[src/rtl/csa_accum_ctrl_if.sv]
// Handshake bundle for csa_accum_ctrl: job start, beat input and result output.
// CSA_ACCUM_STALL_CNT_EN adds the stall_cnt observation signal.
interface csa_accum_ctrl_if #(
    parameter int MAX_BEATS = 16,
    parameter int CNT_W     = $clog2(MAX_BEATS + 1)
);
    logic                  start;
    logic [CNT_W-1:0]      num_beats;
    logic                  in_valid;
    logic                  in_ready;
    logic [3:0][18:0]      in_data;
    logic                  out_valid;
    logic                  out_ready;
    logic [18:0]           out_sum;
    logic                  busy;
`ifdef CSA_ACCUM_STALL_CNT_EN
    logic [15:0]           stall_cnt;

    modport master (
        output start, num_beats, in_valid, in_data, out_ready,
        input  in_ready, out_valid, out_sum, busy, stall_cnt
    );

    modport slave (
        input  start, num_beats, in_valid, in_data, out_ready,
        output in_ready, out_valid, out_sum, busy, stall_cnt
    );
`else
    modport master (
        output start, num_beats, in_valid, in_data, out_ready,
        input  in_ready, out_valid, out_sum, busy
    );

    modport slave (
        input  start, num_beats, in_valid, in_data, out_ready,
        output in_ready, out_valid, out_sum, busy
    );
`endif
endinterface

[src/rtl/csa_accum_ctrl.sv]
// Multi-beat carry-save accumulator sharing one 6:2 compressor, with a final resolve add.
// Optional macro CSA_ACCUM_STALL_CNT_EN adds a saturating ACCUM stall counter.

module add_16_6 (
    input  logic [18:0] in0,
    input  logic [18:0] in1,
    input  logic [18:0] in2,
    input  logic [18:0] in3,
    input  logic [18:0] in4,
    input  logic [18:0] in5,
    output logic [18:0] c,
    output logic [18:0] s
);
    // One 3:2 row: {carry shifted left by one (bit 18 carry dropped), sum}
    function automatic logic [37:0] csa32(input logic [18:0] a,
                                          input logic [18:0] b,
                                          input logic [18:0] d);
        logic [18:0] maj_v;
        logic [18:0] xor_v;
        maj_v = (a & b) | (a & d) | (b & d);
        xor_v = a ^ b ^ d;
        return {maj_v[17:0], 1'b0, xor_v};
    endfunction

    logic [37:0] row1_s;
    logic [37:0] row2_s;
    logic [37:0] row3_s;
    logic [37:0] row4_s;

    assign row1_s = csa32(in0, in1, in2);
    assign row2_s = csa32(in3, in4, in5);
    assign row3_s = csa32(row1_s[18:0], row1_s[37:19], row2_s[18:0]);
    assign row4_s = csa32(row3_s[18:0], row3_s[37:19], row2_s[37:19]);
    assign c      = row4_s[37:19];
    assign s      = row4_s[18:0];
endmodule

module csa_accum_ctrl #(
    parameter int MAX_BEATS = 16,
    parameter int CNT_W     = $clog2(MAX_BEATS + 1)
) (
    input  logic             clk,
    input  logic             reset,
    csa_accum_ctrl_if.slave  bus
);
    localparam logic [1:0] ST_IDLE    = 2'd0;
    localparam logic [1:0] ST_ACCUM   = 2'd1;
    localparam logic [1:0] ST_RESOLVE = 2'd2;
    localparam logic [1:0] ST_DONE    = 2'd3;

    localparam logic [CNT_W-1:0] CNT_MAX = CNT_W'(MAX_BEATS);
    localparam logic [CNT_W-1:0] CNT_ONE = CNT_W'(1);
    localparam logic [CNT_W-1:0] CNT_ZERO = CNT_W'(0);

    logic [1:0]        state_r;
    logic [1:0]        state_nx_s;
    logic [CNT_W-1:0]  cnt_r;
    logic [CNT_W-1:0]  load_cnt_s;
    logic [18:0]       acc_c_r;
    logic [18:0]       acc_s_r;
    logic [18:0]       csa_c_s;
    logic [18:0]       csa_s_s;
    logic [18:0]       sum_r;
    logic              in_ready_r;
    logic              out_valid_r;
    logic              busy_r;
    logic              in_hs_s;
    logic              start_acc_s;

    assign in_hs_s     = bus.in_valid & in_ready_r;
    assign start_acc_s = (state_r == ST_IDLE) & bus.start;

    add_16_6 u_csa (
        .in0 (bus.in_data[0]),
        .in1 (bus.in_data[1]),
        .in2 (bus.in_data[2]),
        .in3 (bus.in_data[3]),
        .in4 (acc_c_r),
        .in5 (acc_s_r),
        .c   (csa_c_s),
        .s   (csa_s_s)
    );

    // Clip the requested beat count to MAX_BEATS
    always_comb begin
        load_cnt_s = bus.num_beats;
        if (bus.num_beats > CNT_MAX) begin
            load_cnt_s = CNT_MAX;
        end else begin
            load_cnt_s = bus.num_beats;
        end
    end

    // Next-state decode
    always_comb begin
        state_nx_s = state_r;
        case (state_r)
            ST_IDLE: begin
                if (bus.start) begin
                    if (load_cnt_s == CNT_ZERO) begin
                        state_nx_s = ST_RESOLVE;
                    end else begin
                        state_nx_s = ST_ACCUM;
                    end
                end else begin
                    state_nx_s = ST_IDLE;
                end
            end
            ST_ACCUM: begin
                if (in_hs_s && (cnt_r == CNT_ONE)) begin
                    state_nx_s = ST_RESOLVE;
                end else begin
                    state_nx_s = ST_ACCUM;
                end
            end
            ST_RESOLVE: begin
                state_nx_s = ST_DONE;
            end
            ST_DONE: begin
                if (bus.out_ready) begin
                    state_nx_s = ST_IDLE;
                end else begin
                    state_nx_s = ST_DONE;
                end
            end
            default: begin
                state_nx_s = ST_IDLE;
            end
        endcase
    end

    // State register and flags registered from the next state, so outputs never see inputs combinationally
    always_ff @(posedge clk) begin
        if (reset) begin
            state_r     <= ST_IDLE;
            in_ready_r  <= 1'b0;
            out_valid_r <= 1'b0;
            busy_r      <= 1'b0;
        end else begin
            state_r     <= state_nx_s;
            in_ready_r  <= (state_nx_s == ST_ACCUM);
            out_valid_r <= (state_nx_s == ST_DONE);
            busy_r      <= (state_nx_s != ST_IDLE);
        end
    end

    // Redundant accumulator, beat counter and resolved result
    always_ff @(posedge clk) begin
        if (reset) begin
            acc_c_r <= 19'd0;
            acc_s_r <= 19'd0;
            cnt_r   <= CNT_ZERO;
            sum_r   <= 19'd0;
        end else begin
            case (state_r)
                ST_IDLE: begin
                    if (bus.start) begin
                        acc_c_r <= 19'd0;
                        acc_s_r <= 19'd0;
                        cnt_r   <= load_cnt_s;
                    end else begin
                        cnt_r   <= cnt_r;
                    end
                end
                ST_ACCUM: begin
                    if (in_hs_s) begin
                        acc_c_r <= csa_c_s;
                        acc_s_r <= csa_s_s;
                        cnt_r   <= cnt_r - CNT_ONE;
                    end else begin
                        cnt_r   <= cnt_r;
                    end
                end
                ST_RESOLVE: begin
                    sum_r <= acc_c_r + acc_s_r;
                end
                ST_DONE: begin
                    sum_r <= sum_r;
                end
                default: begin
                    cnt_r <= CNT_ZERO;
                end
            endcase
        end
    end

`ifdef CSA_ACCUM_STALL_CNT_EN
    logic [15:0] stall_cnt_r;

    // Saturating count of ACCUM cycles without an offered beat
    always_ff @(posedge clk) begin
        if (reset) begin
            stall_cnt_r <= 16'd0;
        end else if (start_acc_s) begin
            stall_cnt_r <= 16'd0;
        end else if ((state_r == ST_ACCUM) && !bus.in_valid && (stall_cnt_r != 16'hFFFF)) begin
            stall_cnt_r <= stall_cnt_r + 16'd1;
        end else begin
            stall_cnt_r <= stall_cnt_r;
        end
    end

    assign bus.stall_cnt = stall_cnt_r;
`else
    logic unused_start_acc_s;
    assign unused_start_acc_s = start_acc_s;
`endif

    assign bus.in_ready  = in_ready_r;
    assign bus.out_valid = out_valid_r;
    assign bus.out_sum   = sum_r;
    assign bus.busy      = busy_r;
endmodule

[src/flat_wrapper.sv]
// flat-port wrapper written by rule: the top's interface ports become plain ports
module csa_accum_ctrl_flat 
#(
    parameter int MAX_BEATS = 16,
    parameter int CNT_W     = $clog2(MAX_BEATS + 1)
)
  (clk, reset, bus_start, bus_num_beats, bus_in_valid, bus_in_data, bus_out_ready, bus_in_ready, bus_out_valid, bus_out_sum, bus_busy);
  csa_accum_ctrl_if #(.MAX_BEATS(MAX_BEATS), .CNT_W(CNT_W)) bus_i ();
  input  logic clk;
  input  logic reset;
  input wire logic [$bits(bus_i.start)-1:0] bus_start;
  input wire logic [$bits(bus_i.num_beats)-1:0] bus_num_beats;
  input wire logic [$bits(bus_i.in_valid)-1:0] bus_in_valid;
  input wire logic [$bits(bus_i.in_data)-1:0] bus_in_data;
  input wire logic [$bits(bus_i.out_ready)-1:0] bus_out_ready;
  output wire logic [$bits(bus_i.in_ready)-1:0] bus_in_ready;
  output wire logic [$bits(bus_i.out_valid)-1:0] bus_out_valid;
  output wire logic [$bits(bus_i.out_sum)-1:0] bus_out_sum;
  output wire logic [$bits(bus_i.busy)-1:0] bus_busy;
  assign bus_i.start = bus_start;
  assign bus_i.num_beats = bus_num_beats;
  assign bus_i.in_valid = bus_in_valid;
  assign bus_i.in_data = bus_in_data;
  assign bus_i.out_ready = bus_out_ready;
  assign bus_in_ready = bus_i.in_ready;
  assign bus_out_valid = bus_i.out_valid;
  assign bus_out_sum = bus_i.out_sum;
  assign bus_busy = bus_i.busy;
  csa_accum_ctrl #(.MAX_BEATS(MAX_BEATS), .CNT_W(CNT_W)) u_core (.clk(clk), .reset(reset), .bus(bus_i));
endmodule
[config.mk]
export PLATFORM = ihp-sg13g2
export DESIGN_NAME = csa_accum_ctrl_flat
export DESIGN_NICKNAME = d
export VERILOG_FILES = /design/src/rtl/csa_accum_ctrl_if.sv /design/src/rtl/csa_accum_ctrl.sv /design/src/flat_wrapper.sv
export SDC_FILE = /design/constraint.sdc
export NUM_CORES = 1
export LEC_CHECK = 0
export ABC_AREA = 0
export ABC_CLOCK_PERIOD_IN_PS = 3640
export BUFFER_PORTS_ARGS = -buffer_cell sg13g2_buf_2
export CORE_MARGIN = 20
export CORE_UTILIZATION = 50
export CTS_BUF_LIST = sg13g2_buf_8
export DETAILED_ROUTE_END_ITERATION = 8
export GPL_ROUTABILITY_DRIVEN = 0
export PLACE_DENSITY = 0.68
export SETUP_SLACK_MARGIN = 0.2
export SLEW_MARGIN = 20
export SYNTH_ARGS = -nofsm -noshare
export SYNTH_HDL_FRONTEND = slang
export SYNTH_SLANG_ARGS = --single-unit
[constraint.sdc]
create_clock -name clk -period 3.64 [get_ports clk]
set_clock_uncertainty 0.2 [all_clocks]
set_input_delay 0.364 -clock clk [delete_from_list [all_inputs] [get_ports clk]]
set_output_delay 0.364 -clock clk [all_outputs]
set_load 0.1 [all_outputs]
==> impl_results.md, run 1 <==
- Clock insertion delay at the later pin of the skew report: around 0.23 ns
- Overflow left after global routing: 0
- Resized cells post-CTS: 0
- Synth area leader: sg13g2_dfrbpq_1
- Number of global-route vias before repair: between 5000 and 6000
- Number of design-rule violations left by the first detailed-router iteration: 241
- Largest net degree at the start of global routing: 17
- TritonCTS sink count: 65
- Reg clk slew, reported paths: roughly 0.030 ns
- First-pass GRT wire length: roughly 31000 um
- Max-slew violations: 0
- # fillers: between 1000 and 1500
- Bufs and invs on worst path: 0
- Crit path DAT: around 2.2 ns
- CP Capture Type: flip-flop
- Hold violation total from the final report: 0
- Minimum hold slack: 0.0937 ns
- Yosys Warn Count: 1
- Delay-heaviest family, CP: simple AND/OR/NAND/NOR gates
- Vertical die dimension: between 150 and 200 um
- Post-Synthesis Cells: 754
- Largest family of logic cells by synthesized area: XOR/XNOR gates
- CTS HTree Levels: 4
- Synthesis-to-finish area growth: 15.0%
- Dominant synthesized flop cell: sg13g2_dfrbpq_1
- Peak ir drop on the vdd network: roughly 2.7 mV
- Highest Clock Rate: 431 MHz
- Maximum net fanout on the critical path: 6
- Input/output buffers: 107
- Cell types occupying the most area after synthesis: sg13g2_dfrbpq_1, sg13g2_xnor2_1, sg13g2_nor2_1
- Synthesized-area fraction occupied by xor and xnor cells: approximately 22%
- DRC violation count after routing: 0
- Via count normalized by instance count: roughly 5.6
- Number of detailed-routing iterations run before antenna repair: 4
- Tapcell count: 0
- CP max stage delay: just under 0.3 ns
- DR vias: a little over 5000
- Initial Utilization: around half
- Number of placement rows: 37
- Crit path time final: about 2.3 ns
- Endpoint required time on the critical path: between 3 and 4 ns
- Cell-by-cell trace of the critical path: a22oi_1 > o21ai_1 > nand4_1 > nand4_1 > o21ai_1 > nor3_1 > nor4_2 > nand2_2 > o21ai_1 > mux2_1 > a21oi_2
- Worst setup margin: ~1.3 ns
- Wirelength, routed: between 15000 and 20000 um
- Clock tree root buffer cell: sg13g2_buf_8
- Max transition margin: roughly 86%
- Clock tree from TritonCTS: done
- Startpoint type of the worst setup path: flip-flop
- Proportion of layout cells with a drive suffix above 1: approximately 14%
- Post-Route Utilization: between 50 and 60%
- Total negative slack: 0 ns
- Horizontal extent of the die: 184 um
- Total of max-cap violations: 0
- Setup repair after global routing missed its margin: no
- Complex-gate fraction of the synthesized area: around 20%
- Routed length per instance: about 21 um
- Highest-delay cell along the critical path: sg13g2_nand4_1
- FF+latch count, synth: 65
- Number of buffers created by CTS: 17
- DIE AREA: about 34000 um^2
- Mux contribution to synthesized area: less than 1%
- Worst slew pin tran: about 0.36 ns
- Power density over the cells: 168 nW/um^2
- Pins over their fanout limit: 1
- Run status: finished with violations
- Remaining antenna violation count after routing: 0
- Cts-stage hold buffer count: 0
- All-layer global routing usage: 7.85%
- Syn Std Cell Area: about 10000 um^2
- Syn_area_per_cell: between 10 and 15 um^2
- Antenna fix cells: 0
- Category of the most critical setup path: reg -> reg
- Final cycle utilization of the critical path: 63.8%
- Number of distinct standard cells referenced by the synthesized netlist: 32
- Number of antenna violations at the first check in global routing: 0
- Violations in the final reports: fanout limit
- Leak pwr: between 500 and 600 nW
- Post-Place Worst Slack: 1.33 ns
- Clock Path Buffers: 2
- Setup violators final: 0
- Setup repair bufs after CTS: 0
- DP Wirelength: 16100 um
- Number of top-level pins: 108
- Total Power Consumption: roughly 2.0 mW
- Post-synthesis sequential area ratio: 30.9%
- Cell type with the highest occurrence count on the critical path: sg13g2_o21ai_1
- Number of nets in the final layout: around 1000
- Floorplan Core Area: about 20000 um^2
- Share of the synthesized area in the top cell type: 30.9%
- Class of the worst hold path: reg -> reg
- Synthesized-area fraction occupied by and/or/nand/nor cells: 19.4%
==> power breakdown <==
part,total (mW),switching (mW),internal (mW)
Clock,0.573,0.221,0.352
Combinational,0.416,0.232,0.184
Sequential,1.00,0.0148,0.990
Total,1.99,0.467,1.53
==> metrics by stage <==
step | area, um^2 | cells
final | 11800 | 934
after global routing | 11800 | 934
after CTS | 11800 | 934
after detailed placement | 11400 | 902
after global placement | 11400 | 902
after floorplan | 10800 | 818
==> synth_stat cells (5+ instances only) <==
cell type        number
sg13g2_buf_4          7
sg13g2_nand4_1        5
sg13g2_a21o_1        29
sg13g2_a22oi_1       41
sg13g2_nand2_1       60
sg13g2_nor3_1        10
sg13g2_buf_8          7
sg13g2_xor2_1        25
sg13g2_buf_1         37
sg13g2_a21oi_1       59
sg13g2_xnor2_1      133
sg13g2_dfrbpq_1      65
sg13g2_nand2b_1       5
sg13g2_nor4_1         5
sg13g2_inv_1         13
sg13g2_nor2_1       136
sg13g2_nand3_1       11
sg13g2_o21ai_1       71
sg13g2_nor2b_1        6
==> layout by cell type, fill, tap and decap left out, drive strengths merged <==
cell / count
nor4: 6
xnor2: 133
a22oi: 41
nand2b: 5
dfrbpq: 65
nand3: 11
a21oi: 61
xor2: 25
and2: 3
nor2b: 6
nor3: 10
o21ai: 71
buf: 156
or2: 5
nor2: 136
tiehi: 65
nand4: 5
a221oi: 3
inv: 28
nand3b: 3
a21o: 29
or3: 2
nand2: 61
mux2: 4
==> area by class of cell <==
| cell class | instances | area, um^2 | share of cell area, % |
|---|---|---|---|
| Inverter | 13 | 70.8 | 0.598 |
| Multi-Input combinational cell | 620 | 6430 | 54.3 |
| Clock inverter | 15 | 81.6 | 0.690 |
| Tie cell | 65 | 472 | 3.98 |
| Sequential cell | 65 | 3180 | 26.9 |
| Timing Repair Buffer | 139 | 1200 | 10.2 |
| Clock buffer | 17 | 401 | 3.39 |
==> flip-flops by register name, summed over array words and instances (netlist names) <==
| signal | count |
|---|---|
| u_core.acc_c_r | 17 |
| u_core.acc_s_r | 19 |
| u_core.bus.busy | 1 |
| u_core.bus.in_ready | 1 |
| u_core.bus.out_sum | 19 |
| u_core.bus.out_valid | 1 |
| u_core.cnt_r | 5 |
| u_core.state_r | 2 |
==> layer usage <==
| metal | vias up | GRT usage, % | routed length (um) |
|---|---|---|---|
| Metal1 | 2863 | - | - |
| Metal2 | 2242 | 20.1 | 10800 |
| Metal3 | 88 | 12.1 | 8190 |
| Metal4 | 2 | 0.107 | 451 |
| Metal5 | - | 0 | 2 |
==> worst reg2reg max path, stage delays in order (launching register included) <==
cell and delay [ns]:
sg13g2_dfrbpq_1 0.22, sg13g2_a22oi_1 0.15, sg13g2_o21ai_1 0.13, sg13g2_nand4_1 0.07, sg13g2_nand4_1 0.29, sg13g2_o21ai_1 0.29, sg13g2_nor3_1 0.12, sg13g2_nor4_2 0.27
sg13g2_nand2_2 0.10, sg13g2_o21ai_1 0.12, sg13g2_mux2_1 0.19, sg13g2_a21oi_2 0.06
==> cells by family (layout without fill, tap and decap cells) <==
kind of cell	count (synthesis)	after routing
DFF	65	65
muxes	4	4
xor gates and xnor gates	158	158
other	1	65
AOI/OAI and AO/OA	205	205
and+or+nand+nor	253	253
buffers and inverters	68	184
==> path summary, 6_finish.rpt <==
kind,startpoint,to,slack (ns),depth (start not counted)
max,u_core.acc_s_r[2]$_SDFFE_PP0P_,u_core.bus.out_sum[17]$_SDFFE_PP0P_,1.32,11
min,u_core.bus.out_sum[15]$_SDFFE_PP0P_,u_core.bus.out_sum[15]$_SDFFE_PP0P_,0.09,2
max reg2reg,u_core.acc_s_r[2]$_SDFFE_PP0P_,u_core.bus.out_sum[17]$_SDFFE_PP0P_,1.32,11
min reg2reg,u_core.bus.out_sum[15]$_SDFFE_PP0P_,u_core.bus.out_sum[15]$_SDFFE_PP0P_,0.09,2
(Power assumes the default switching activity.)
==> inputs of run 2 (changes only) <==
--- a/config.mk
+++ b/config.mk
@@ -5,15 +5,15 @@
 export SDC_FILE = /design/constraint.sdc
 export NUM_CORES = 1
 export LEC_CHECK = 0
-export ABC_AREA = 0
-export ABC_CLOCK_PERIOD_IN_PS = 3640
+export ABC_AREA = 1
+export ABC_CLOCK_PERIOD_IN_PS = 2300
 export BUFFER_PORTS_ARGS = -buffer_cell sg13g2_buf_2
 export CORE_MARGIN = 20
 export CORE_UTILIZATION = 50
 export CTS_BUF_LIST = sg13g2_buf_8
 export DETAILED_ROUTE_END_ITERATION = 8
 export GPL_ROUTABILITY_DRIVEN = 0
-export PLACE_DENSITY = 0.68
+export PLACE_DENSITY = 0.69
 export SETUP_SLACK_MARGIN = 0.2
 export SLEW_MARGIN = 20
 export SYNTH_ARGS = -nofsm -noshare
==> constraint.sdc (replaced) <==
create_clock -name clk -period 2.3 [get_ports clk]
set_clock_uncertainty 0.2 [all_clocks]
set_input_delay 0.23 -clock clk [delete_from_list [all_inputs] [get_ports clk]]
set_output_delay 0.23 -clock clk [all_outputs]
set_load 0.1 [all_outputs]
==> run 2 against run 1 <==
- area after synthesis is 7.7% lower
- the run still ends with fanout limit unresolved
- total power increased by 75%
- final area shrank 2.9%
- largest cell class unchanged
==> impl_results.md, run 2 <==
- Run status: finished with violations
- Violations in the final reports: fanout limit
- Dominant synthesized flop cell: sg13g2_dfrbpq_1
- Overflow left after global routing: 0
- DRC violation count after routing: 0
- Number of top-level pins: approximately 110
- Endpoint required time on the critical path: 2.20 ns
- DIE AREA: 31600 um^2
- Number of distinct standard cells referenced by the synthesized netlist: 28
- Initial Utilization: a little over half
- Library cell with the highest instance count after synthesis: sg13g2_nand2_1
- Number of design-rule violations left by the first detailed-router iteration: 199
- Final cycle utilization of the critical path: 83.6%
- Largest net degree at the start of global routing: 17
- Worst path depth: 22
- Antenna fix cells: 0
- Cell-by-cell trace of the critical path: nand2_2 > o21ai_1 > nand2_2 > nand2_2 > nand2_2 > nand2_2 > nand2_2 > nand2_2 > nand2_2 > nand2b_2 > nand3_1 > nand2_2 > nand3_1 > nand2_1 > nand2_2 > nor2_2 > nand2_2 > nand2_2 > nand3_1 > nand2_1 > nor2_1 > nor2_2
- Placed cell area: 11000 um^2
- Number of global-route vias before repair: between 5000 and 6000
- Post-layout instance area: roughly 11000 um^2
- Horizontal extent of the die: between 150 and 200 um
- Syn_area_per_cell: between 10 and 15 um^2
- Class of the worst hold path: in -> reg
- Endpoint of the worst setup timing path: u_core.bus.out_sum[17]$_SDFFE_PP0P_
- Via count normalized by instance count: around 5.3
- Worst r2r path cells: 22
- Delay-heaviest family, CP: simple AND/OR/NAND/NOR gates
- Pins over their fanout limit: 1
- Number of nets in the final layout: approximately 1100
- Hold violation total from the final report: 0
- Total of max-cap violations: 0
- Cell types occupying the most area after synthesis: sg13g2_dfrbpq_1, sg13g2_nand2_1, sg13g2_a21oi_1
- Synth top cells by count: sg13g2_nand2_1, sg13g2_a21oi_1, sg13g2_inv_1
- Syn Std Cell Area: ~9500 um^2
- Startpoint type of the worst setup path: flip-flop
- TritonCTS sink count: 65
- Synth area leader: sg13g2_dfrbpq_1
- Remaining antenna violation count after routing: 0
- Post-Synthesis Cells: ~790
- Max transition margin: around nine tenths
- Clock insertion delay at the later pin of the skew report: 0.22 ns
- Clock tree from TritonCTS: done
- Wirelength, routed: 19200 um
- Crit path time final: 1.92 ns
- FF+latch count, synth: 65
- Highest Clock Rate: roughly 520 MHz
- Commonest non-fill, non-tap cell in the layout: sg13g2_nand2_1
- Number of detailed-routing iterations run before antenna repair: 4
- Leading cell types in the layout, fill and taps excluded: sg13g2_nand2_1, sg13g2_a21oi_1, sg13g2_buf_2
- Worst slew pin tran: roughly 0.26 ns
- Clock Path Buffers: 2
- Number of buffers created by CTS: 17
- Setup repair after global routing missed its margin: no
- Vertical die dimension: 178 um
- Input/output buffers: 107
- CP max stage delay: roughly 0.20 ns
- Synthesis-to-finish area growth: 21.0%
- Power density over the cells: approximately 300 nW/um^2
- First-pass GRT wire length: just over 30000 um
- Routed length per instance: 19.1 um
- Crit path DAT: approximately 1.8 ns
- Proportion of layout cells with a drive suffix above 1: 16.0%
- Max-slew violations: 0
- Share of the synthesized area in the top cell type: roughly a third
- Floorplan Core Area: 18200 um^2
- CP Capture Type: flip-flop
- Category of the most critical setup path: reg -> reg
- Clock tree root buffer cell: sg13g2_buf_8
- Number of placement rows: 35
- Capturing point of the worst reg2reg path: u_core.bus.out_sum[17]$_SDFFE_PP0P_
- Origin of the critical flop-to-flop path: u_core.acc_s_r[2]$_SDFFE_PP0P_
- Maximum net fanout on the critical path: 4
- Leak pwr: approximately 470 nW
- Total negative slack: 0 ns
- Bufs and invs on worst path: 0
- Setup violators final: 0
- Peak ir drop on the vdd network: about 6.8 mV
- DR vias: 5314
- All-layer global routing usage: 8.25%
- Yosys Warn Count: 1
- CTS HTree Levels: 4
- Reg2reg setup slack: approximately 0.38 ns
- Tapcell count: 0
- Post-synthesis sequential area ratio: 33.5%
- Reg clk slew, reported paths: around 0.030 ns
- Highest-delay cell along the critical path: sg13g2_dfrbpq_2
- Number of antenna violations at the first check in global routing: 0
- Cell type with the highest occurrence count on the critical path: sg13g2_nand2_2
- DP Wirelength: 16200 um
- Post-Route Utilization: a little over three fifths
- CP startpoint: u_core.acc_s_r[2]$_SDFFE_PP0P_
-- run 2: changes by cell type after synthesis, sizes merged, moves of 19 or more --
cell | before | now
nand2 | 61 | 179
xnor2 | 133 | 48
inv | 13 | 80
nor2 | 136 | 73
a21oi | 61 | 117
buf | 55 | 19
nand3 | 11 | 44
nand2b | 5 | 36
a22oi | 41 | 15
a21o | 29 | 7
o21ai | 71 | 52
-- run 2: layer usage --
| metal | vias to the layer above | track usage (%) | wire (um) |
|---|---|---|---|
| Metal2 | 2251 | 22.0 | 10800 |
| Metal4 | 0 | 0 | 551 |
| Metal3 | 96 | 12.2 | 7840 |
| Metal5 | - | 0 | 0 |
| Metal1 | 2967 | - | - |
-- run 2: through the flow --
stage | instances | total power [mW] | hold WS [ns] | setup WS (ns)
finish | 1002 | 3.48 | 0.0492 | 0.376
floorplan | 853 | 2.37 | 0.0917 | 0.548
CTS | 998 | 3.49 | 0.0385 | 0.285
global route | 1002 | 3.64 | 0.0413 | 0.206
global placement | 965 | 2.57 | 0.102 | 0.417
detailed placement | 965 | 2.59 | 0.109 | 0.333
-- run 2: final cells by class --
class	instances	area [um^2]
Clock buffer	17	401
Clock inverter	15	81.6
Fill cell	1002	6660
Inverter	80	439
Multi-Input combinational cell	624	5720
Sequential cell	65	3190
Tie cell	65	472
Timing Repair Buffer	136	1190
-- run 2: power by group --
| group | internal (mW) | total [mW] | switching, mW |
|---|---|---|---|
| logic | 0.284 | 0.881 | 0.597 |
| registers | 1.66 | 1.70 | 0.0400 |
| clock network | 0.556 | 0.896 | 0.340 |
-- run 2: timing repair --
| item | in CTS | in global routing |
|---|---|---|
| resized for setup | 0 | 5 |
| hold endpoints to repair | 3 | 0 |
| setup buffers | 0 | 4 |
| endpoints found under the setup margin | 0 | 23 |
| hold buffers | 1 | 0 |
-- run 2: worst min-delay path by stage --
stage / start / end / cells after the start / slack [ns]
after floorplan: u_core.acc_s_r[18]$_SDFFE_PP0P_ / u_core.acc_s_r[18]$_SDFFE_PP0P_ / 2 / 0.09
after global placement: u_core.acc_s_r[18]$_SDFFE_PP0P_ / u_core.acc_s_r[18]$_SDFFE_PP0P_ / 2 / 0.10
after detailed placement: u_core.acc_s_r[15]$_SDFFE_PP0P_ / u_core.acc_s_r[15]$_SDFFE_PP0P_ / 2 / 0.11
after CTS: bus_out_ready / u_core.bus.out_valid$_SDFF_PP0_ / 3 / 0.04
after global routing: bus_out_ready / u_core.bus.out_valid$_SDFF_PP0_ / 3 / 0.04
final: bus_out_ready / u_core.bus.out_valid$_SDFF_PP0_ / 3 / 0.05
-- run 2: logic make-up (layout without fill, tap and decap cells) --
| family | count (synthesis) | after routing | share of synthesized area, % |
|---|---|---|---|
| AO/OA/AOI/OAI | 193 | 193 | 19.1 |
| XOR/XNOR | 58 | 58 | 8.86 |
| buffers and inverters | 99 | 248 | 6.24 |
| flip-flops | 65 | 65 | 33.5 |
| other | 1 | 65 | 0.0764 |
| AND/OR/NAND/NOR | 373 | 373 | 32.2 |
-- run 2: worst min-delay path, delay by kind of cell --
family                 cells  cell delay [ns]
AOI/OAI and AO/OA          1             0.12
buffers and inverters      1             0.05
and+or+nand+nor            1             0.04
==> inputs of run 3 (changes only) <==
--- a/config.mk
+++ b/config.mk
@@ -6,14 +6,14 @@
 export NUM_CORES = 1
 export LEC_CHECK = 0
 export ABC_AREA = 1
-export ABC_CLOCK_PERIOD_IN_PS = 2300
+export ABC_CLOCK_PERIOD_IN_PS = 1560
 export BUFFER_PORTS_ARGS = -buffer_cell sg13g2_buf_2
 export CORE_MARGIN = 20
 export CORE_UTILIZATION = 50
 export CTS_BUF_LIST = sg13g2_buf_8
 export DETAILED_ROUTE_END_ITERATION = 8
 export GPL_ROUTABILITY_DRIVEN = 0
-export PLACE_DENSITY = 0.69
+export PLACE_DENSITY = 0.72
 export SETUP_SLACK_MARGIN = 0.2
 export SLEW_MARGIN = 20
 export SYNTH_ARGS = -nofsm -noshare
==> constraint.sdc (replaced) <==
create_clock -name clk -period 1.56 [get_ports clk]
set_clock_uncertainty 0.2 [all_clocks]
set_input_delay 0.156 -clock clk [delete_from_list [all_inputs] [get_ports clk]]
set_output_delay 0.156 -clock clk [all_outputs]
set_load 0.1 [all_outputs]
==> run 3 against run 2 <==
- the run ends with fanout limit, setup timing unresolved
- maximum frequency grew 1.5%
- worst hold slack lost 0.016 ns
- cell count up 17%
- via count is 16% higher
- sequential cell count stayed put
- die area is the same
- total power increased by 54%
- utilization up 9.9 points
- final area is 16% higher
- setup slack got worse by 0.71 ns
- largest cell class unchanged
- highest routed layer unchanged
==> impl_results.md, run 3 (synthesized netlist as in run 2, its figures left out) <==
- Via count normalized by instance count: 5.26
- Synthesis-to-finish area growth: 40.0%
- Overflow left after global routing: 0
- Startpoint type of the worst setup path: flip-flop
- Clock insertion delay at the later pin of the skew report: between 0.2 and 0.25 ns
- First-pass GRT wire length: around 34000 um
- DRC violation count after routing: 0
- Setup violators final: 12
- Number of antenna violations at the first check in global routing: 0
- Leak pwr: roughly 380 nW
- Remaining antenna violation count after routing: 0
- Leading cell types in the layout, fill and taps excluded: sg13g2_buf_1, sg13g2_buf_2, sg13g2_nand2_1
- Endpoint required time on the critical path: around 1.5 ns
- Category of the most critical setup path: reg -> reg
- Clock tree from TritonCTS: done
- Number of placement rows: 35
- Number of design-rule violations left by the first detailed-router iteration: ~330
- Number of buffers created by CTS: 17
- Worst setup margin: -0.334 ns
- Vertical die dimension: around 180 um
- Floorplan Core Area: around 18000 um^2
- Reg clk slew, reported paths: 0.03 ns
- Input/output buffers: about 110
- Peak ir drop on the vdd network: ~5.6 mV
- Highest-delay cell along the critical path: sg13g2_dfrbpq_2
- Max transition margin: between 80% and 90%
- Proportion of layout cells with a drive suffix above 1: approximately 28%
- CP max stage delay: 0.20 ns
- Total of max-cap violations: 0
- Number of detailed-routing iterations run before antenna repair: 4
- # fillers: roughly 900
- Clock Path Buffers: 2
- TritonCTS sink count: between 60 and 70
- Instance count after placement with tap cells included: 1008
- DR vias: 6156
- Commonest non-fill, non-tap cell in the layout: sg13g2_buf_1
- Cell-by-cell trace of the critical path: nor2_2 > o21ai_1 > buf_1 > buf_1 > buf_2 > buf_2 > buf_2 > buf_2 > buf_1 > buf_1 > buf_1 > buf_2 > buf_2 > buf_2 > buf_2 > buf_2 > buf_2 > xnor2_1 > a21oi_1
- Antenna fix cells: 0
- Number of top-level pins: 108
- Routed length per instance: approximately 19 um
- Crit path DAT: ~1.8 ns
- Hold violation total from the final report: 0
- Number of global-route vias before repair: 5829
- All-layer global routing usage: a little under a tenth
- Number of nets in the final layout: approximately 1200
- Setup repair after global routing missed its margin: yes
- DP Wirelength: 16100 um
- Maximum net fanout on the critical path: 3
- Pins over their fanout limit: 1
- Filler-free cell count of the finished design: roughly 1200
- DIE AREA: roughly 32000 um^2
- CP Capture Type: flip-flop
- Cell type with the highest occurrence count on the critical path: sg13g2_buf_2
- Power density over the cells: 403 nW/um^2
- Violations in the final reports: fanout limit, setup timing
- Crit path time final: about 1.9 ns
- Wirelength, routed: about 23000 um
- Final cycle utilization of the critical path: 121%
- CTS HTree Levels: 4
- Class of the worst hold path: in -> reg
- Highest Clock Rate: approximately 530 MHz
- Max-slew violations: 0
- Largest net degree at the start of global routing: 17
- Clock tree root buffer cell: sg13g2_buf_8
- Tapcell count: 0
- Horizontal extent of the die: roughly 180 um
- Post-layout instance area: 13300 um^2
- Delay-heaviest family, CP: buffers and inverters
- Initial Utilization: 52.3%
- Run status: finished with violations
- Worst slew pin tran: between 0.3 and 0.4 ns
- Bufs and invs on worst path: 15
- Placed cell area: around 11000 um^2
[run 3: layer usage]
layer   up-vias  GRT usage [%]  routed length (um)
Metal3      205           12.2                8200
Metal5        -              0                   0
Metal1     3304              -                   -
Metal2     2647           25.3               13100
Metal4        0          0.202                1260
[run 3: repair_timing]
action,CTS,global route
endpoints found under the hold margin,5,0
gates resized for setup,78,46
pin swaps,55,48
endpoints found under the setup margin,49,54
setup buffers,100,25
hold buffers,5,0
[run 3: path summary, 6_finish.rpt]
path                                                 startpoint                                  to  cells past startpoint  slack [ns]
worst min-delay path                           bus_num_beats[4]        u_core.cnt_r[1]$_SDFFE_PP0P_                      4        0.03
worst min register to register  u_core.acc_s_r[18]$_SDFFE_PP0P_     u_core.acc_s_r[18]$_SDFFE_PP0P_                      2        0.12
worst max register to register   u_core.acc_s_r[3]$_SDFFE_PP0P_  u_core.bus.out_sum[4]$_SDFFE_PP0P_                     19       -0.33
worst max-delay path             u_core.acc_s_r[3]$_SDFFE_PP0P_  u_core.bus.out_sum[4]$_SDFFE_PP0P_                     19       -0.33
[run 3: worst register-to-register path: stages, from the launching register on]
cell             delay [ns]
sg13g2_dfrbpq_2        0.20
sg13g2_nor2_2          0.04
sg13g2_o21ai_1         0.14
sg13g2_buf_1           0.11
sg13g2_buf_1           0.07
sg13g2_buf_2           0.08
sg13g2_buf_2           0.07
sg13g2_buf_2           0.06
sg13g2_buf_2           0.06
sg13g2_buf_1           0.06
sg13g2_buf_1           0.06
sg13g2_buf_1           0.06
sg13g2_buf_2           0.07
sg13g2_buf_2           0.07
sg13g2_buf_2           0.07
sg13g2_buf_2           0.07
sg13g2_buf_2           0.07
sg13g2_buf_2           0.07
sg13g2_xnor2_1         0.08
sg13g2_a21oi_1         0.06
[run 3: power by group]
part | internal, mW | switching (mW)
clock | 0.821 | 0.530
combinational | 0.529 | 0.960
sequential | 2.46 | 0.0614
total | 3.81 | 1.55
[run 3: cell type report]
class                           count  area [um^2]  area share [%]
Clock inverter                     15         81.6           0.614
Inverter                           80          461            3.46
Timing Repair Buffer              304         2550            19.2
Clock buffer                       17          401            3.01
Multi-Input combinational cell    624         6100            45.8
Tie cell                           65          472            3.55
Sequential cell                    65         3240            24.4
[run 3: metrics by stage]
step / utilization (%) / power, mW / setup slack, ns / setup TNS (ns) / hold slack (ns)
detailed placement: 63.0 / 3.85 / -0.262 / -1.13 / 0.103
global route: 73.3 / 5.58 / -0.444 / -4.08 / 0.0185
global placement: 63.0 / 3.82 / -0.199 / -0.682 / 0.0994
finish: 73.3 / 5.36 / -0.334 / -1.82 / 0.0328
CTS: 71.4 / 5.29 / -0.212 / -1.06 / 0.0128
floorplan: - / 3.51 / -0.170 / -0.493 / 0.0917
